## src/rtl/risc_controller.sv

```systemverilog
// Instruction-side control unit: holds the IR, decodes it and drives the datapath via a Moore FSM.
// Latency: MOV imm 3, MOV reg/MVN/CMP 5, ADD/AND 6 edges from the s-sampling edge back to w=1.
// Backpressure: w=0 while busy; s and load are ignored until the FSM is back in WAIT.
module risc_controller #(
    parameter bit ILLEGAL_TRAP = 1'b0
) (
    input  logic        clk,
    input  logic        reset,
    input  logic        s,
    input  logic        load,
    input  logic [15:0] in,
    output logic        w,
    output logic [2:0]  readnum,
    output logic [2:0]  writenum,
    output logic [3:0]  vsel,
    output logic        loada,
    output logic        loadb,
    output logic        loadc,
    output logic        loads,
    output logic        asel,
    output logic        bsel,
    output logic [1:0]  shift,
    output logic [1:0]  ALUop,
    output logic        write,
    output logic [15:0] sximm8,
    output logic [15:0] sximm5
);

    typedef enum logic [2:0] {
        S_WAIT, S_DECODE, S_WR_IMM, S_GET_A, S_GET_B, S_ALU, S_WR_REG, S_HALT
    } state_t;

    typedef struct packed {
        logic       w;
        logic [2:0] readnum;
        logic [2:0] writenum;
        logic [3:0] vsel;
        logic       loada;
        logic       loadb;
        logic       loadc;
        logic       loads;
        logic       asel;
        logic       bsel;
        logic [1:0] shift;
        logic [1:0] aluop;
        logic       write;
    } ctrl_t;

    state_t      r_state;
    state_t      w_next;
    logic [15:0] r_ir;
    logic [15:0] w_ir_next;
    ctrl_t       r_ctrl;

    // Instruction classes decoded from the held IR
    logic w_is_alu;   // op 101: ADD/CMP/AND/MVN
    logic w_is_movi;
    logic w_is_movr;
    logic w_is_cmp;
    logic w_two_op;   // needs Rn fetched into A
    logic w_legal;

    assign w_is_alu  = (r_ir[15:13] == 3'b101);
    assign w_is_movi = (r_ir[15:13] == 3'b110) && (r_ir[12:11] == 2'b10);
    assign w_is_movr = (r_ir[15:13] == 3'b110) && (r_ir[12:11] == 2'b00);
    assign w_is_cmp  = w_is_alu && (r_ir[12:11] == 2'b01);
    assign w_two_op  = w_is_alu && (r_ir[12:11] != 2'b11);
    assign w_legal   = w_is_alu || w_is_movi || w_is_movr;

    // IR only accepts a new word while idle, so it is stable for the whole instruction
    assign w_ir_next = (r_state == S_WAIT && load) ? in : r_ir;

    // Moore output decode for a given state and instruction word
    function automatic ctrl_t ctrl_for(input state_t st, input logic [15:0] ir);
        ctrl_t c;
        c          = '0;
        c.vsel     = 4'b0001;
        c.w        = (st == S_WAIT);
        case (st)
            S_WR_IMM: begin
                c.vsel     = 4'b0100;
                c.writenum = ir[10:8];
                c.write    = 1'b1;
            end
            S_GET_A: begin
                c.readnum = ir[10:8];
                c.loada   = 1'b1;
            end
            S_GET_B: begin
                c.readnum = ir[2:0];
                c.loadb   = 1'b1;
            end
            S_ALU: begin
                c.shift = ir[4:3];
                c.aluop = (ir[15:13] == 3'b101) ? ir[12:11] : 2'b00;
                // MOV reg and MVN have no A operand: force it to zero
                c.asel  = (ir[15:13] == 3'b110) || (ir[12:11] == 2'b11);
                if (ir[15:13] == 3'b101 && ir[12:11] == 2'b01) begin
                    c.loads = 1'b1;
                end else begin
                    c.loadc = 1'b1;
                end
            end
            S_WR_REG: begin
                c.writenum = ir[7:5];
                c.write    = 1'b1;
            end
            default: ;
        endcase
        return c;
    endfunction

    // Next-state selection from current state, start and decoded instruction
    always_comb begin
        w_next = r_state;
        case (r_state)
            S_WAIT:   if (s) w_next = S_DECODE;
            S_DECODE: begin
                if (!w_legal)      w_next = ILLEGAL_TRAP ? S_HALT : S_WAIT;
                else if (w_is_movi) w_next = S_WR_IMM;
                else if (w_two_op)  w_next = S_GET_A;
                else                w_next = S_GET_B;
            end
            S_WR_IMM: w_next = S_WAIT;
            S_GET_A:  w_next = S_GET_B;
            S_GET_B:  w_next = S_ALU;
            S_ALU:    w_next = w_is_cmp ? S_WAIT : S_WR_REG;
            S_WR_REG: w_next = S_WAIT;
            S_HALT:   w_next = S_HALT;
            default:  w_next = S_WAIT;
        endcase
    end

    // State, IR and registered outputs; reset drops any pending write at once
    always_ff @(posedge clk or posedge reset) begin
        if (reset) begin
            r_state <= S_WAIT;
            r_ir    <= 16'h0000;
            r_ctrl  <= ctrl_for(S_WAIT, 16'h0000);
        end else begin
            r_state <= w_next;
            r_ir    <= w_ir_next;
            r_ctrl  <= ctrl_for(w_next, w_ir_next);
        end
    end

    assign w        = r_ctrl.w;
    assign readnum  = r_ctrl.readnum;
    assign writenum = r_ctrl.writenum;
    assign vsel     = r_ctrl.vsel;
    assign loada    = r_ctrl.loada;
    assign loadb    = r_ctrl.loadb;
    assign loadc    = r_ctrl.loadc;
    assign loads    = r_ctrl.loads;
    assign asel     = r_ctrl.asel;
    assign bsel     = r_ctrl.bsel;
    assign shift    = r_ctrl.shift;
    assign ALUop    = r_ctrl.aluop;
    assign write    = r_ctrl.write;
    assign sximm8   = {{8{r_ir[7]}}, r_ir[7:0]};
    assign sximm5   = {{11{r_ir[4]}}, r_ir[4:0]};

endmodule

```

## config.mk

```make
export PLATFORM = asap7
export DESIGN_NAME = risc_controller
export DESIGN_NICKNAME = d
export VERILOG_FILES = /design/src/rtl/risc_controller.sv
export SDC_FILE = /design/constraint.sdc
export NUM_CORES = 1
export LEC_CHECK = 0
export BUFFER_PORTS_ARGS = -buffer_cell BUFx4_ASAP7_75t_R
export CAP_MARGIN = 0
export CORE_MARGIN = 1
export CORE_UTILIZATION = 40
export CORNER = TC
export DETAILED_ROUTE_END_ITERATION = 8
export MAX_ROUTING_LAYER = M5
export PLACE_DENSITY = 0.66
export SYNTH_ARGS = -nofsm -noshare
export SYNTH_HDL_FRONTEND = slang
export SYNTH_SLANG_ARGS = --single-unit
```

## constraint.sdc

```tcl
# times in ps, capacitances in fF
create_clock -name clk -period 700 [get_ports clk]
set_clock_uncertainty 20 [all_clocks]
set_input_delay 35 -clock clk [delete_from_list [all_inputs] [get_ports clk]]
set_output_delay 35 -clock clk [all_outputs]
set_load 5 [all_outputs]
```

Word-level counts from Yosys, hierarchy flattened. Cells that the tools add are included.

Register bits after elaboration: 40. Input port bits: 20. Output and inout port bits: 54. Word-level logic and storage cells: 67.

Equality and inequality tests: 21. Multiplexer cells: 18. Reduce and logical (&&, ||, !) cells: 14.

Operators by type and width (count): == test 3 bit (second input constant) (11); 2-to-1 mux 3 bit (7); case mux 3 bit (7 select lines) (1); 2-to-1 mux 16 bit (1); == test 3 x 2 -> 1 bit (second input constant) (4); case mux 3 bit (2 select lines) (2); logical AND 1 bit (6); zero test 3 bit (2); 2-to-1 mux 1 bit (5); == test 2 x 1 -> 1 bit (second input constant) (2); == test 2 bit (second input constant) (2); 2-to-1 mux 4 bit (1); OR reduction 2 bit (2); == test 3 x 1 -> 1 bit (second input constant) (1); logical OR 1 bit (3); zero test 2 bit (1); 2-to-1 mux 2 bit (1); != test 2 bit (second input constant) (1).

Depth between registers and ports, before layout. Gate-level depths: netlist (run 1).

Depth in word-level cells: 9. Gate-level depth with buffers: 9. Gate-level depth less buffers: 7.

Worst setup path before layout (run 1). No wires, ideal clock.

Path kind: register to register. Start: register r_state[2]. End: register r_ctrl (netlist bit loads). Library setup time: 18.5 ps. Arrival: 254.1 ps. Required time: 661.5 ps. Slack: 407.4 ps. Cell stages (with the launch flop): 8. Path buffers: 3. Clock period less this slack: 292.6 ps. Cells stage by stage: DFFASRHQNx1 > BUFx6f > AND4x2 > BUFx6f > AO21x1 > BUFx3 > AND5x2 > AND2x4.

Cells in the longest elaborated chain, start to end: 7. Elaborated cells on any way between the ends: 19. Classes of those cells: eq/ne: 10; mux: 5; reduce/logical: 4.

RTL lines: start, declared (line 49) `state_t r_state;`; start signal, assigned (line 141) `r_state <= w_next;`; zero test 3 bit (line 71) `assign w_ir_next = (r_state == S_WAIT && load) ? in : r_ir;`; logical AND 1 bit (line 71); 2-to-1 mux 16 bit (line 71); net w_ir_next[11] (line 52) `logic [15:0] w_ir_next;`; == test 2 x 1 -> 1 bit (line 98) `if (ir[15:13] == 3'b101 && ir[12:11] == 2'b01) begin`; logical AND 1 bit (line 98); 2-to-1 mux 1 bit (line 98); 2-to-1 mux 3 bit (line 79) `case (st)`; end signal, assigned (line 139) `r_ctrl <= ctrl_for(S_WAIT, 16'h0000);`; end signal, assigned (line 143) `r_ctrl <= ctrl_for(w_next, w_ir_next);`; end, declared (line 53) `ctrl_t r_ctrl;`.

The timed path passes the listed nets, and every way through them passes these cells.

Final worst setup path (run 1).
Start: register r_state[2]. End: register r_ctrl (netlist bit loads).

Cells in the longest elaborated chain, start to end: 7. Elaborated cells on any way between the ends: 19. Classes of those cells: eq/ne: 10; mux: 5; reduce/logical: 4.

RTL lines (line): branches (longest 6 deep; another with case mux 3 bit (7 select lines)); 2-to-1 mux 3 bit * (79).

Every way passes the cells marked *.

==> summary.md, run 1 <==
| Metric | Value |
|---|---|
| TritonCTS clock tree | built |
| Share of cells above drive strength 1 | between 40 and 50% |
| Final Cycle Share | a little under three fifths |
| Mapped Cells | ~210 |
| Peak supply drop | around 0.0019 V |
| CTS Hold Bufs | 20 |
| # Post-CTS Setup Buffers | 0 |
| #FFs+latches synth | 38 |
| GRT Resource Usage Total | around 7.5% |
| Vias per Instance | ~5.2 |
| Total negative setup slack | 0 ps |
| Count leader, synth | INVx1 |
| Vias in the first global route | between 1,500 and 2,000 |
| Synth top area cells | DFFASRHQNx1, BUFx2, NOR2x1 |
| Cell accounting for the most synthesized area | DFFASRHQNx1 |
| Leakage | between 20 and 30 nW |
| Final ANT Viol Nets | 0 |
| Startpoint types | flop |
| CTS H-tree depth | 2 |
| Via Count | 1,912 |
| Max_cap viols | 0 |
| Root buf cell | BUFx2 |
| Synthesized area | roughly 29 sq um |
| Num rows | 31 |
| CTS Buffer Depth | 2 |
| Nets | between 300 and 400 |
| Largest net degree at the start of global routing | 39 |
| Synth-to-Final Area Change | 32.1% |
| Hold Crit Class | in -> async |
| Avg Cell Area, Syn | 0.134 sq um |
| Top Ports | 74 |
| Biggest cell delay along the critical path | approximately 110 ps |
| GRT overflow | 0 |
| Wire length on M4 | between 40 and 50 um |
| Cells along the critical path | AND4x2, NOR2x1, AO21x1, INVx1, AND5x2, AND2x4 |
| Slew of the pin with the lowest slew margin | ~150 ps |
| Asr flop ratio synth | 100% |
| DRC | 0 |
| Critical path peak fanout | 32 |
| Setup crit end kind | flop |
| Worst hold margin | ~3.2 ps |
| Slew Viols, Final | 0 |
| Critical path arrival | 404 ps |
| DIE HEIGHT | between 10 and 15 um |
| Initial Util | about 41% |
| Peak Freq | between 2000 and 3000 MHz |
| Critical path's slowest cell | AND4x2 |
| DR WL M3 | 227 um |
| Relative slew margins | between 50% and 60% |
| Library cells used by synthesis | 30 |
| Top_reg_cell synth | DFFASRHQNx1 |
| Num CTS Buffers | 5 |
| Data required, critical path | ~720 ps |
| Pwr per Cell Area | approximately 9400 nW/um^2 |
| Register area share after synthesis | 50.4% |
| Die width | 10.5 um |
| Insertion delay to the later sink of the worst-skew pair | 54 ps |
| Diode count | 0 |
| Top cell type's share of synthesized area | between 50% and 60% |
| Final hold vios | 0 |
| Reg clk slew, reported paths | approximately 35 ps |
| Top delay family on crit path | simple AND/OR/NAND/NOR gates |
| Routed len/inst | between 1 and 1.5 um |
| Die area | 109 sq um |
| Wire length on M2 | 186 um |
| GPL Wtd Cong | 0.567 |
| Final Critical Period | a little under 400 ps |
| DR iter-0 viols | 35 |
| Clk sinks | 38 |
| RSZ-0062 raised after global routing | no |
| CP Class | reg -> reg |
| Outcome | finished clean |
| First-pass GRT wire length | approximately 810 um |
| Final wirelength | between 400 and 500 um |
| Setup violations, final | 0 |
| Buf+Inv Stages, Crit Path | 1 |
| Port Buffers | 70 |
| YS warnings | 1 |
| Core area | just over 70 sq um |
| Dpl hpwl | 375 um |
| Drt pass-1 iters | 2 |
| Post-CTS sizing | 0 |
| Synth top cells by count | INVx1, DFFASRHQNx1, BUFx2, NOR2x1, AO21x1 |
## layer usage
| metal | global-route usage (%) | up-vias | part of all wire, % |
|---|---|---|---|
| M1 | - | 759 | - |
| M5 | 2.37 | 0 | 5.3 |
| M6 | - | 0 | 0 |
| M2 | 13.1 | 983 | 38 |
| M4 | 2.50 | 35 | 9.6 |
| M7 | - | - | 0 |
| M3 | 10.7 | 135 | 46 |
## cell usage in the layout (no fill, tap or decap), drive strengths merged, types with 3 or more instances in the layout
cell	Yosys	layout
AND5	3	3
INV	45	46
TIEHI	1	38
AO32	7	7
AND4	3	3
NOR2	22	22
OR3	5	5
TIELO	1	3
BUF	47	98
DFFASRHQN	38	38
AO21	19	19
AND2	6	6
AND3	5	5
NAND2	4	4
OA21	3	3
## area by class of cell
| class | instances | area, sq um |
|---|---|---|
| Multi-Input combinational cell | 81 | 8.11 |
| Fill cell | 390 | 32.8 |
| Inverter | 45 | 2.08 |
| Clock buffer | 7 | 0.744 |
| Timing Repair Buffer | 91 | 8.69 |
| Clock inverter | 1 | 0.0875 |
| Tie cell | 41 | 1.79 |
| Tap cell | 62 | 1.81 |
| Sequential cell | 38 | 14.4 |
## final timing paths
| kind | start | endpoint | slack [ps] | cells past startpoint |
|---|---|---|---|---|
| hold reg to reg | r_ir[3] | shift[0] | 48 | 2 |
| hold / removal | reset | r_ir[5] | 3 | 3 |
| max in group asynchronous | reset | w | 594 | 3 |
| setup / recovery | r_state[2] | loads | 313 | 6 |
| setup reg to reg | r_state[2] | loads | 313 | 6 |
| min in group clk | in[0] | r_ir[0] | 4 | 3 |
## registers in the layout, indices dropped and copies added (netlist names)
register and cells:
w 1, writenum 3, vsel 2, loadb 1, loada 1, r_ir 16
write 1, shift 2, r_state 3, asel 1, loads 1, ALUop 2
loadc 1, readnum 3
## report_power, final
group	total [mW]	switching (mW)	internal [mW]
logic	0.212	0.123	0.0893
clock network	0.0404	0.0217	0.0187
registers	0.102	0.0205	0.0816
total	0.355	0.165	0.190
## kinds of logic after synthesis
family | synth area share (%)
compound gates | 11.7
buf+inv | 20.9
flops | 50.4
other cells | 0.306
simple gates | 16.7
## through the flow
stage          instance area [sq um]  std cells  total power [mW]  utilization (%)  setup WS, ps
2_1_floorplan                   30.3        252             0.288                -           407
3_3_place_gp                    35.4        338             0.314             50.2           328
3_5_place_dp                    35.4        338             0.315             50.2           322
4_1_cts                         37.7        366             0.357             53.5           315
5_1_grt                         37.7        366             0.367             53.5           304
6_report                        37.7        366             0.355             53.5           313
## worst min-delay path, delay by kind of cell
family | cells | cell delay (ps)
buffers and inverters | 3 | 80
Power figures use the tool's default switching activity.
==> run 2, diff against run 1 <==
PLACE_DENSITY = 0.69   (was 0.66)
clock period = 350 ps   (was 700 ps; I/O delays follow)
==> summary.md, run 2 (synthesis gave the netlist of run 1 again) <==
| Metric | Value |
|---|---|
| DRC | 0 (unchanged) |
| GRT overflow | 0 (unchanged) |
| Data required, critical path | 367 ps (-350 ps) |
| Biggest cell delay along the critical path | 78 ps (-28 ps) |
| Final Cycle Share | 89.2% (+34 points) |
| Post-CTS sizing | 0 (unchanged) |
| Nets | 346 (+7.1%) |
| Final ANT Viol Nets | 0 (unchanged) |
| Routed len/inst | 1.33 um (-0.14%) |
| Initial Util | 40.5% (unchanged) |
| Most frequent cells in the layout | BUFx4, BUFx2, INVx1, DFFASRHQNx1, TIEHIx1 |
| Insertion delay to the later sink of the worst-skew pair | 53 ps (about the same) |
| Leakage | 29.8 nW (+7.1%) |
| DR iter-0 viols | 49 (+40%) |
| M3 usage | 12.9% (+2.2 points) |
| First-pass GRT wire length | 873 um (+7.5%) |
| Worst hold margin | 4.39 ps (+1.18 ps) |
| Max reg flops | 16 (unchanged) |
| Top Ports | 74 (unchanged) |
| Num rows | 31 (unchanged) |
| Max_cap viols | 0 (unchanged) |
| Outcome | finished clean |
| Final hold vios | 0 (unchanged) |
| Vias per Instance | 5.07 (-3.0%) |
| Buf+Inv Stages, Crit Path | 3 (+2) |
| Peak supply drop | 0.00372 V (+100%) |
| Most common cell on crit path | INVx4 |
| Design Area, Final | 39.5 sq um (+4.6%) |
| Critical path's slowest cell | DFFASRHQNx1 |
| DIE HEIGHT | 10.5 um (unchanged) |
| Diode count | 0 (unchanged) |
| Slew of the pin with the lowest slew margin | 122 ps (-29.5 ps) |
| Critical path arrival | 329 ps (-74 ps) |
| Multi-input logic area | 8.11 sq um (unchanged) |
| Final wirelength | 519 um (+6.1%) |
| CTS Hold Bufs | 38 (+90%) |
| Num CTS Buffers | 5 (unchanged) |
| Placed cell count | 343 (+1.5%) |
| CTS Buffer Depth | 2 (unchanged) |
| # Post-CTS Setup Buffers | 0 (unchanged) |
| Non-Filler Instances | 389 (+6.3%) |
| Largest net degree at the start of global routing | 23 (-41%) |
| Startpoint types | flop |
| Filler cells | 386 (-1.0%) |
| M2 Usage GRT | 12.6% (-0.50 points) |
| Largest Register | r_ir |
| Setup crit end kind | flop |
| Total negative setup slack | 0 ps (unchanged) |
| Hold Crit Class | in -> reg |
| Cells along the critical path | BUFx3, INVx4, OR3x1, OA21x2, AO211x2, INVx4, AND3x2, AO32x2 |
| Relative slew margins | 61.9% (+9.2 points) |
| GR peak layer | M3 |
| Setup violations, final | 0 (unchanged) |
| Area after DPL | 35.9 sq um (+1.2%) |
| Synth-to-Final Area Change | 38.2% |
| Drt pass-1 iters | 4 (+2) |
| RSZ-0062 raised after global routing | no |
| Critical path peak fanout | 6 (-81%) |
| Reg clk slew, reported paths | 35 ps (about the same) |
| Final Critical Period | 312 ps (-74.4 ps) |
| Port Buffers | 70 (unchanged) |
| Peak Freq | 3200 MHz (+24%) |
| TritonCTS clock tree | built |
| CP Class | reg -> reg |
| Dpl hpwl | 405 um (+7.9%) |
| CTS H-tree depth | 2 (unchanged) |
| GRT Resource Usage Total | 8.09% (+0.54 points) |
| Top delay family on crit path | compound AO/OA/AOI/OAI gates |
| Sequential Area | 14.4 sq um (unchanged) |
| Root buf cell | BUFx2 |
| Slew Viols, Final | 0 (unchanged) |
| GPL Wtd Cong | 0.579 (+2.1%) |
| Clk sinks | 38 (unchanged) |
| Pwr per Cell Area | 18,500 nW/um^2 (+97%) |
| Final Util | 56.0% (+2.5 points) |
| Share of cells above drive strength 1 | 45.0% (+4.2 points) |
| Vias in the first global route | 1,996 (+12%) |
| Die area | 109 sq um (unchanged) |
| Via Count | 1,971 (+3.1%) |
| Commonest non-fill, non-tap cell in the layout | BUFx4 |
| Core area | 70.5 sq um (unchanged) |
| Die width | 10.5 um (unchanged) |
| M4 usage | 1.84% (-0.66 points) |
[run 2: changes by cell type in the layout (fill, tap and decap cells not counted)]
| cell | before | now |
|---|---|---|
| BUFx2 | 25 | 43 |
| BUFx3 | 1 | 6 |
[run 2: final timing paths]
| check | startpoint | endpoint | slack (ps) | depth (start not counted) |
|---|---|---|---|---|
| worst max-delay path | r_state[2] | writenum[2] | 38 | 8 |
| worst min-delay path | in[14] | r_ir[14] | 4 | 5 |
| worst max register to register | r_state[2] | writenum[2] | 38 | 8 |
| worst min register to register | r_ir[3] | shift[0] | 50 | 2 |
| max in group asynchronous | reset | loads | 211 | 5 |
| min in group asynchronous | reset | r_ir[5] | 6 | 4 |
[run 2: layout make-up]
cell class,instances,area share (%)
sequential,38,36.5
timing repair buffer,114,26.4
multi-input combinational,81,20.5
inverter,45,5.28
tap,62,4.58
tie,41,4.54
clock buffer,7,1.88
clock inverter,1,0.222
[run 2: where the power goes]
group | total, mW | leakage, nW | internal (mW) | switching [mW]
combinational | 0.453 | 22.8 | 0.194 | 0.259
clock | 0.0800 | 0.989 | 0.0374 | 0.0426
sequential | 0.197 | 5.99 | 0.163 | 0.0342
total | 0.731 | 29.8 | 0.395 | 0.336
[run 2: routing by layer]
| layer | vias to the layer above | routed length, um | share of wire, % |
|---|---|---|---|
| M1 | 805 | - | - |
| M2 | 1010 | 194 | 37 |
| M3 | 121 | 253 | 49 |
| M4 | 35 | 40 | 7.7 |
| M5 | 0 | 30 | 5.8 |
| M6 | 0 | 0 | 0 |
| M7 | - | 0 | 0 |
[run 2: through the flow]
stage               setup slack (ps)  power [mW]
finish                          37.9       0.731
global route                    31.8       0.757
CTS                             37.1       0.734
detailed placement              42.6       0.640
global placement                46.8       0.636
floorplan                       57.4       0.577
[run 2: worst register-to-register path: stages, from the launching register on]
cell and delay [ps]:
DFFASRHQNx1 78, BUFx3 33, INVx4 12, OR3x1 29
OA21x2 18, AO211x2 31, INVx4 10, AND3x2 34
AO32x2 32
